==> src/rtl/sram_fifo.sv <==
// Show-ahead FIFO over a 1-write/1-read synchronous array with a registered head.
// Define SRAM_FIFO_ERR_EN to add the sticky error output.
module sram_fifo #(
   parameter int DEPTH                 = 8,
   parameter int DATA_WIDTH            = 32,
   parameter int ALMOST_FULL_THRESHOLD = DEPTH - 2
) (
   input  logic                     clk,
   input  logic                     reset_n,
   input  logic                     flush_en,
   input  logic                     enqueue_en,
   input  logic [DATA_WIDTH-1:0]    enqueue_value,
   input  logic                     dequeue_en,
   output logic [DATA_WIDTH-1:0]    dequeue_value,
   output logic                     empty,
   output logic                     full,
   output logic                     almost_full,
   output logic [$clog2(DEPTH):0]   count
`ifdef SRAM_FIFO_ERR_EN
   ,
   output logic                     error
`endif
);

   localparam int AW = $clog2(DEPTH);
   localparam int CW = AW + 1;

   logic [DATA_WIDTH-1:0] mem [DEPTH];
   logic [DATA_WIDTH-1:0] head_p1;
   logic [AW-1:0]         wr_ptr_q, rd_ptr_q;
   logic [AW-1:0]         wr_ptr_nxt, rd_ptr_nxt;
   logic [CW-1:0]         count_q, count_nxt;
   logic                  empty_q, full_q, afull_q;
   logic                  do_enq, do_deq;

   // A full FIFO only accepts a write when the same cycle pops an entry.
   assign do_deq = dequeue_en && !empty_q && !flush_en;
   assign do_enq = enqueue_en && (!full_q || dequeue_en) && !flush_en;

   always_comb begin
      wr_ptr_nxt = wr_ptr_q;
      rd_ptr_nxt = rd_ptr_q;
      count_nxt  = count_q;
      if (flush_en) begin
         wr_ptr_nxt = '0;
         rd_ptr_nxt = '0;
         count_nxt  = '0;
      end else begin
         if (do_enq) wr_ptr_nxt = wr_ptr_q + AW'(1);
         if (do_deq) rd_ptr_nxt = rd_ptr_q + AW'(1);
         if (do_enq && !do_deq)
            count_nxt = count_q + CW'(1);
         else if (do_deq && !do_enq)
            count_nxt = count_q - CW'(1);
      end
   end

   always_ff @(posedge clk) begin
      if (do_enq)
         mem[wr_ptr_q] <= enqueue_value;
   end

   // p0 -> p1: the array is read at the post-dequeue pointer, so the head
   // register always holds the entry that will be at the front next cycle.
   always_ff @(posedge clk or negedge reset_n) begin
      if (!reset_n)
         head_p1 <= '0;
      else if (do_enq && (wr_ptr_q == rd_ptr_nxt))
         head_p1 <= enqueue_value;
      else
         head_p1 <= mem[rd_ptr_nxt];
   end

   always_ff @(posedge clk or negedge reset_n) begin
      if (!reset_n) begin
         wr_ptr_q <= '0;
         rd_ptr_q <= '0;
         count_q  <= '0;
         empty_q  <= 1'b1;
         full_q   <= 1'b0;
         afull_q  <= 1'b0;
      end else begin
         wr_ptr_q <= wr_ptr_nxt;
         rd_ptr_q <= rd_ptr_nxt;
         count_q  <= count_nxt;
         empty_q  <= (count_nxt == '0);
         full_q   <= (count_nxt == CW'(DEPTH));
         afull_q  <= (int'(count_nxt) >= ALMOST_FULL_THRESHOLD);
      end
   end

`ifdef SRAM_FIFO_ERR_EN
   logic err_q;

   always_ff @(posedge clk or negedge reset_n) begin
      if (!reset_n)
         err_q <= 1'b0;
      else if (flush_en)
         err_q <= 1'b0;
      else if ((enqueue_en && full_q && !dequeue_en) || (dequeue_en && empty_q))
         err_q <= 1'b1;
   end

   assign error = err_q;
`endif

   assign dequeue_value = head_p1;
   assign empty         = empty_q;
   assign full          = full_q;
   assign almost_full   = afull_q;
   assign count         = count_q;

endmodule

==> config.mk <==
export PLATFORM = asap7
export DESIGN_NAME = sram_fifo
export DESIGN_NICKNAME = d
export VERILOG_FILES = /design/src/rtl/sram_fifo.sv
export SDC_FILE = /design/constraint.sdc
export NUM_CORES = 1
export LEC_CHECK = 0
export BUFFER_PORTS_ARGS = -buffer_cell BUFx2_ASAP7_75t_R
export CORE_AREA = 1 1 22.1 22.3
export CORNER = TC
export DETAILED_ROUTE_END_ITERATION = 10
export DIE_AREA = 0 0 23.1 23.3
export SLEW_MARGIN = 20
export SYNTH_ARGS = -nofsm -noshare
export SYNTH_HDL_FRONTEND = slang
export SYNTH_SLANG_ARGS = --single-unit
==> constraint.sdc <==
# times in ps, capacitances in fF
create_clock -name clk -period 395 [get_ports clk]
set_clock_uncertainty 15 [all_clocks]
set_input_delay 79 -clock clk [delete_from_list [all_inputs] [get_ports clk]]
set_output_delay 79 -clock clk [all_outputs]
set_load 0.5 [all_outputs]
==> results.md, run 1 <==
- Top-level port count: 76
- DR vias/cell: 7.312
- Num CTS Buffers: 38
- Mapped Cells: 1462
- WL/cell: 2.339 um
- Input/output buffers: 75
- Ys Warns: 1
- Min-Delay Path Class: in2reg
- Area Overhead vs Synth: 9.660%
- Synth area leaders: DFFHQNx1 (38%), NOR2x1 (11%), AO21x1 (11%), DFFASRHQNx1 (8.6%), NAND2x1 (6.2%)
- Cell taking the most area after synthesis: DFFHQNx1
- Die width: 23.10 um
- Die area: 538.2 um2
- Layout cell share with drive strength beyond 1: 0.2528
- Non-Filler Instances: 1758
- DRC: 0
- CP Capture Type: flip-flop
- H-tree levels: 2
- Reg area: 91.71 um2
- Fill cells: 2272
- Syn avg cell area: 0.1356 um2
- Max-cap check violation count: 0
- Register area share after synthesis: 0.4624
- Via count: 12850
- Outcome: finished, final reports clean
- Die span in y: 23.30 um
- Setup CP Type: reg2reg
- DRT iter0 DRCs: 418
- Fraction of registers with async set/reset: 0.1495
- Area of the multi-input gates: 92.50 um2
- Root buf cell: BUFx4
- Synth Cell Area: 198.3 um2
- Tot Pwr: 2.688 mW
- Clk Latency, worst-skew pair: 101 ps
- ANT cells: 0
- Vias in the first global route: 11700
- Primary FF master, synth: DFFHQNx1
- Total gr overflow: 0
- # rows: 78
- # setup viols final: 0
- Cell Pwr Density: 12360 mW/mm2
- Number of routed nets with antenna violations: 0
- Pre-antenna DRT Iters: 4
- Clock Path Buffers: 3
- Post-route minimum period: 394.0 ps
- Final Max Tran Viols: 0
- Final count of hold timing violations: 0
- Largest net degree at the start of global routing: 74
- Post-DP HPWL: 2.439 mm
- Synth cell types: 29
- FF-to-FF setup slack: 1 ps
- Gpl congestion: 0.5428
- Rel. slew slack: 0.5361
- Clock slew at reported path FFs: 15 ps
- Critical Path Start Type: flip-flop
- # nets final: 1611
- Worst vdd ir: 0.005507 V
- Flops & latches, synth: 301
- RSZ-0062 raised after global routing: false
- CTS tree: built
- Tightest Pin Transition: 148.5 ps
- Commonest non-fill, non-tap cell in the layout: DFFHQNx1
- Arr. time, crit path: 470 ps
- Post-CTS Setup Repair Bufs: 0
- Top cell type's share of synthesized area: 0.3764
- Fin crit share: 0.9976
- Setup TNS: 0 ps
- Hold slack: 9.268 ps
- Leakage power: 186.6 nW
- Placed cells: 1651
- Total Wirelength: 4.112 mm
- CP required: 471 ps
- Fmax: 2538 MHz
- CORE AREA: 443.5 um2
- Most frequent cells in the layout: DFFHQNx1 (256), NOR2x1 (253), AO21x1 (252)
- Tot GR Track Use: 0.09313
- First-pass GRT wire length: 6.334 mm
- Initial Util: 0.4471
- CP max FO: 73
- Sink Count: 301
-- flip-flops by register name (all words and copies together), names as in the netlist --
name / count
empty: 1
count: 4
mem: 256
dequeue_value: 32
wr_ptr_q: 3
full: 1
rd_ptr_q: 3
almost_full: 1
-- cells by family (layout without fill, tap and decap cells) --
group           after synthesis  after routing  share of synthesized area
xor+xnor                      7              7                   0.005661
other cells                   1             45                  0.0002206
simple gates                531            531                     0.2371
buf+inv                     191            287                    0.07095
compound gates              431            431                     0.2236
flops                       301            301                     0.4624
-- power breakdown --
group | switching [mW] | internal, mW | total, mW
clock | 0.325 | 0.433 | 0.759
combinational | 0.236 | 0.342 | 0.578
sequential | 0.147 | 1.20 | 1.35
-- cells in the mapped netlist (2+ instances only) --
cell	instances
BUFx6f	11
OAI21x1	70
AND3x1	7
NOR2x2	3
AND4x1	6
AND2x2	8
OR3x1	38
DFFASRHQNx1	45
OR2x2	71
NAND2x2	2
AO221x1	33
NAND2x1	140
DFFHQNx1	256
OA21x2	39
INVx1	48
INVx2	2
AO33x2	32
AO21x1	252
AOI21x1	2
OA22x2	2
NAND3x1	2
BUFx3	50
BUFx2	79
NOR2x1	253
XNOR2x2	7
-- layer usage --
metal | share of wire | wire, um | GRT usage
M2 | 0.43 | 1785 | 0.2298
M3 | 0.46 | 1908 | 0.1790
M4 | 0.074 | 303 | 0.02488
M5 | 0.028 | 115 | 0.02158
M6 | 0 | 0 | 0
M7 | 0 | 0 | 0
-- final timing paths --
kind	start	end	cells after the start
worst max-delay path	rd_ptr_q[0]	dequeue_value[17]	7
worst min-delay path	enqueue_en	wr_ptr_q[0]	4
worst max register to register	rd_ptr_q[0]	dequeue_value[17]	7
worst min register to register	mem[7][0]	mem[7][0]	2
max in group asynchronous	reset_n	dequeue_value[11]	5
min in group asynchronous	reset_n	empty	5
-- worst max-delay path, cell delays in order (launching register included) --
cell and delay (ps):
DFFASRHQNx1 84, AND3x1 30, OAI21x1 42, BUFx24 45, NAND2x1 20, AO33x2 46, AO221x1 31, OA21x2 24
-- what timing repair did --
item	CTS	global route
endpoints found under the setup margin	0	0
hold endpoints to repair	276	0
gates resized for setup	0	0
hold buffers	39	0
-- cell type report --
type,count,area share
inverter,50,0.01039
tie,45,0.009051
tap,156,0.02092
clock buffer,65,0.04271
multi-input combinational,969,0.4253
clock inverter,3,0.001006
timing repair buffer,169,0.06892
sequential,301,0.4217
-- through the flow --
stage          setup slack, ps  utilization  cell area, um2
2_1_floorplan            58.67            -           200.2
3_3_place_gp             16.37       0.4625           205.1
3_5_place_dp             15.99       0.4625           205.1
4_1_cts                  27.70       0.4903           217.5
5_1_grt                  1.835       0.4903           217.5
6_report                0.9543       0.4903           217.5
Power figures use the tool's default switching activity.
==> run 2, diff against run 1 <==
- SETUP_SLACK_MARGIN: default -> 30.0
==> run 2 against run 1 <==
  * Register-to-register slack improved by 31 ps
  * Largest cell class unchanged
  * Utilization is 0.26 points higher
  * Global-route usage about the same
  * Sequential share of layout area down 0.23 points
  * Critical path type unchanged
  * Clock-buffer cell count stayed put
==> results.md, run 2 (synthesis results as in run 1) <==
- Setup TNS: 0 ps
- RSZ-0062 raised after global routing: true
- Max-cap check violation count: 0
- Input/output buffers: 75
- Buffer and inverter count on the worst path: 2
- Pre-antenna DRT Iters: 4
- Die span in y: 23.30 um
- DR vias/cell: 7.255
- Most frequent cells in the layout: DFFHQNx1 (256), NOR2x1 (253), AO21x1 (252)
- WL/cell: 2.328 um
- Leakage power: 189.2 nW
- Clk Latency, worst-skew pair: 101 ps
- Clock slew at reported path FFs: 15 ps
- Outcome: finished, final reports clean
- Tightest Pin Transition: 143.9 ps
- DR WL M3: 1.905 mm
- Sink Count: 301
- Gpl congestion: 0.5428
- Die width: 23.10 um
- Final count of hold timing violations: 0
- Tot GR Track Use: 0.09314
- CP Capture Type: flip-flop
- Layout cell share with drive strength beyond 1: 0.2565
- Worst vdd ir: 0.005507 V
- Fin crit share: 0.9203
- Via count: 12810
- Cell Pwr Density: 12320 mW/mm2
- Total Wirelength: 4.112 mm
- # setup viols final: 0
- Worst path slowest cell: DFFASRHQNx1
- H-tree levels: 2
- Routed M2 length: 1.778 mm
- CORE AREA: 443.5 um2
- CTS tree: built
- Largest register FFs: 256
- Min-Delay Path Class: in2reg
- Top-level port count: 76
- Largest stage delay, worst path: 72 ps
- Most flops, register: mem
- Critical Path Start Type: flip-flop
- Arr. time, crit path: 440 ps
- Setup CP Type: reg2reg
- Number of routed nets with antenna violations: 0
- M4 WL: 311 um
- CP required: 471 ps
- Num CTS Buffers: 38
- Fmax: 2751 MHz
- Total gr overflow: 0
- Top Layer Used: M5
- # rows: 78
- Final Max Tran Viols: 0
- Largest net degree at the start of global routing: 74
- CP max FO: 73
- Worst-path cell chain: BUFx3 -> AOI21x1 -> OAI21x1 -> BUFx24 -> NAND2x1 -> AO33x2 -> AO221x1 -> OA21x2
- # nets final: 1619
- ANT cells: 0
- Die area: 538.2 um2
- Commonest non-fill, non-tap cell in the layout: DFFHQNx1
- First-pass GRT wire length: 6.333 mm
- Root buf cell: BUFx4
- Initial Util: 0.4471
- Fin util: 0.4930
- Post-DP HPWL: 2.439 mm
- DRC: 0
- CP delay by family, top: compound AO/OA/AOI/OAI gates
- Rel. slew slack: 0.5503
- Post-route minimum period: 363.5 ps
- Vias in the first global route: 11710
- Area Overhead vs Synth: 10.25%
- Clock Path Buffers: 3
- DRT iter0 DRCs: 392
==> run 2: changes by cell type in the layout (fill, tap and decap cells not counted), sizes merged <==
cell  before  now
BUF      234  242
==> run 2: worst paths after layout <==
path                                 start  slack (ps)                end  cells after the start
worst max-delay path                 empty          31  dequeue_value[17]                      8
worst min-delay path            enqueue_en           9        wr_ptr_q[0]                      4
worst max register to register       empty          31  dequeue_value[17]                      8
worst min register to register   mem[7][0]          54          mem[7][0]                      2
max in group asynchronous          reset_n         283  dequeue_value[11]                      5
min in group asynchronous          reset_n          20              empty                      5
==> run 2: stage by stage <==
stage | power (mW) | instances | cell area (um2) | worst slack, ps | hold WS, ps
global route | 2.783 | 1766 | 218.6 | 27.22 | 2.261
global placement | 1.946 | 1651 | 205.1 | 16.37 | 53.75
detailed placement | 1.948 | 1651 | 205.1 | 15.99 | 53.76
floorplan | 1.856 | 1506 | 200.2 | 58.67 | 37.33
CTS | 2.704 | 1760 | 217.7 | 30.10 | 3.075
finish | 2.693 | 1766 | 218.6 | 31.48 | 8.902
==> run 2: metal layers <==
layer	global-route usage	up-vias
M6	0	0
M5	0.02158	0
M1	-	5074
M4	0.02502	103
M3	0.1789	506
M2	0.2298	7130
M7	0	-
==> run 2: what timing repair did <==
item / in CTS / in global routing
setup endpoints to repair: 3 / 28
pin swaps: 1 / 5
setup buffers: 2 / 6
hold buffers: 39 / 0
resized for setup: 0 / 9
endpoints found under the hold margin: 276 / 0
==> run 2: area by class of cell <==
| type | instances | area, um2 |
|---|---|---|
| flip-flops and latches | 301 | 91.71 |
| clock buffers | 65 | 9.287 |
| clock inverters | 3 | 0.2187 |
| multi-input cells | 969 | 92.55 |
| well taps | 156 | 4.549 |
| inverters | 50 | 2.260 |
| tie cells | 45 | 1.968 |
| repair buffers | 177 | 16.10 |
| fillers | 2275 | 224.9 |
==> run 2: worst min-delay path, delay by kind of cell <==
family / cells / cell delay, ps
simple gates: 2 / 26
buf+inv: 1 / 17
compound gates: 1 / 14
==> run 2: power by group <==
group / total [mW] / switching (mW) / internal, mW
logic: 0.584 / 0.237 / 0.347
registers: 1.35 / 0.146 / 1.20
clock network: 0.759 / 0.325 / 0.433
total: 2.69 / 0.709 / 1.98
==> run 3, diff against run 2 <==
- clock period: 395 -> 370 ps (I/O delays scaled with it)
==> run 3 against run 2 <==
  * Final cell count increased by 2.1%
  * Clock-buffer cell count is 2 higher
  * Highest routed layer unchanged
  * Critical path depth grew 1
  * Flip-flop and latch count did not move
  * Clock power up 7.4%
  * Largest cell class unchanged
  * Utilization is 1.3 points higher
  * Critical path type unchanged
  * Via count up 1.5%
  * Total power increased by 8.1%
  * Global-route usage is 0.067 points higher
  * Non-clock buffer count up 36
==> results.md, run 3 (synthesis results as in run 1) <==
- DRC: 0
- Fin crit share: 0.9404
- DR vias/cell: 7.214
- Largest net degree at the start of global routing: 47
- R2R cell count: 9
- Min-Delay Path Class: in2reg
- Tot Pwr: 2.910 mW
- # nets final: 1655
- Rel. slew slack: 0.6149
- Crit path to: dequeue_value[17]
- H-tree levels: 2
- CP required: 444 ps
- Die area: 538.2 um2
- Critical Path Start Type: flip-flop
- Cell Pwr Density: 12970 mW/mm2
- Max-cap check violation count: 0
- Die span in y: 23.30 um
- Post-route minimum period: 348.0 ps
- Outcome: finished, final reports clean
- ANT cells: 0
- Setup CP Type: reg2reg
- Clk Latency, worst-skew pair: 102 ps
- Num CTS Buffers: 38
- Root buf cell: BUFx4
- First-pass GRT wire length: 6.388 mm
- Final count of hold timing violations: 0
- Via count: 13010
- FF-to-FF setup slack: 22 ps
- Vias in the first global route: 11830
- Layout cell share with drive strength beyond 1: 0.2781
- Pre-antenna DRT Iters: 4
- # setup viols final: 0
- RSZ-0062 raised after global routing: true
- CP max FO: 10
- DRT iter0 DRCs: 349
- Most flops, register: mem
- Fmax: 2874 MHz
- CORE AREA: 443.5 um2
- Input/output buffers: 75
- Fill cells: 2300
- RR Startpoint: rd_ptr_q[0]
- Reg-to-Reg End: dequeue_value[17]
- Clock Path Buffers: 3
- Tot GR Track Use: 0.09381
- Area Overhead vs Synth: 13.14%
- Total gr overflow: 0
- CTS tree: built
- Number of routed nets with antenna violations: 0
- Clock slew at reported path FFs: 15 ps
- # rows: 78
- Gpl congestion: 0.5444
- CP Capture Type: flip-flop
- Sink Count: 301
- Largest register FFs: 256
- Final Max Tran Viols: 0
- Top-level port count: 76
- Worst vdd ir: 0.004743 V
- Die width: 23.10 um
- Tightest Pin Transition: 123.2 ps
- Most frequent cells in the layout: DFFHQNx1 (256), NOR2x1 (253), AO21x1 (251)
- Setup crit start: rd_ptr_q[0]
- Arr. time, crit path: 422 ps
- Setup TNS: 0 ps
- Commonest non-fill, non-tap cell in the layout: DFFHQNx1
- Initial Util: 0.4471
- Total Wirelength: 4.276 mm
- WL/cell: 2.372 um
- Post-DP HPWL: 2.478 mm
- Leakage power: 201.8 nW
-- run 3: changes by cell type in the layout (fill, tap and decap cells not counted), moves of 2 or more --
cell / before / now
BUFx4f: 8 / 11
NAND2x2: 2 / 8
BUFx2: 132 / 135
BUFx6f: 15 / 37
BUFx12f: 1 / 11
BUFx3: 39 / 41
BUFx4: 5 / 7
NAND2x1: 140 / 134
BUFx24: 4 / 1
-- run 3: repair_timing --
action / CTS / global route
pin swaps: 2 / 5
gates cloned: 1 / 9
setup buffers: 4 / 9
hold buffers: 38 / 3
resized for setup: 7 / 43
endpoints found under the hold margin: 279 / 3
endpoints found under the setup margin: 30 / 34
-- run 3: worst min path at each step --
| stage | slack (ps) | end | start | cells past startpoint |
|---|---|---|---|---|
| 2_1_floorplan | 32 | empty | reset_n | 0 |
| 4_1_cts | 1 | count[1] | flush_en | 3 |
| 3_5_place_dp | 54 | mem[7][0] | mem[7][0] | 2 |
| 6_report | 9 | mem[1][9] | enqueue_value[9] | 3 |
| 5_1_grt | 0.8 | mem[5][9] | enqueue_value[9] | 3 |
| 3_3_place_gp | 54 | mem[7][0] | mem[7][0] | 2 |
-- run 3: final cells by class --
cell class              count  area [um2]  area share
repair buffers            213       21.27     0.09481
tie cells                  45       1.968    0.008772
inverters                  50       2.260     0.01007
multi-input cells         969       93.04      0.4146
clock inverters             2      0.1458   0.0006498
flip-flops and latches    301       91.71      0.4087
clock buffers              67       9.433     0.04204
well taps                 156       4.549     0.02027
-- run 3: routing by layer --
metal  GRT usage  wire, um
M7             0         0
M4       0.02055       337
M5       0.02438       112
M6             0         0
M3        0.1824      1994
M2        0.2310      1832
-- run 3: metrics by stage --
stage	hold slack (ps)	cell area [um2]	cells	util	setup WS, ps
3_5_place_dp	53.94	207.1	1670	0.4670	12.31
4_1_cts	1.285	220.5	1782	0.4971	21.58
5_1_grt	0.8362	224.4	1803	0.5059	13.97
6_report	9.155	224.4	1803	0.5059	22.04
3_3_place_gp	53.60	207.1	1670	0.4670	15.19
2_1_floorplan	32.33	200.2	1506	-	33.67
-- run 3: power by group --
part	internal, mW	switching, mW
combinational	0.389	0.263
sequential	1.29	0.157
clock	0.466	0.349
-- run 3: critical path: stages (launching register included) --
cell and delay, ps:
DFFASRHQNx1 76, AND3x1 36, OAI21x1 29, INVx5 23
BUFx12f 22, BUFx6f 23, NAND2x1 10, AO33x2 39
AO221x1 31, OA21x2 24
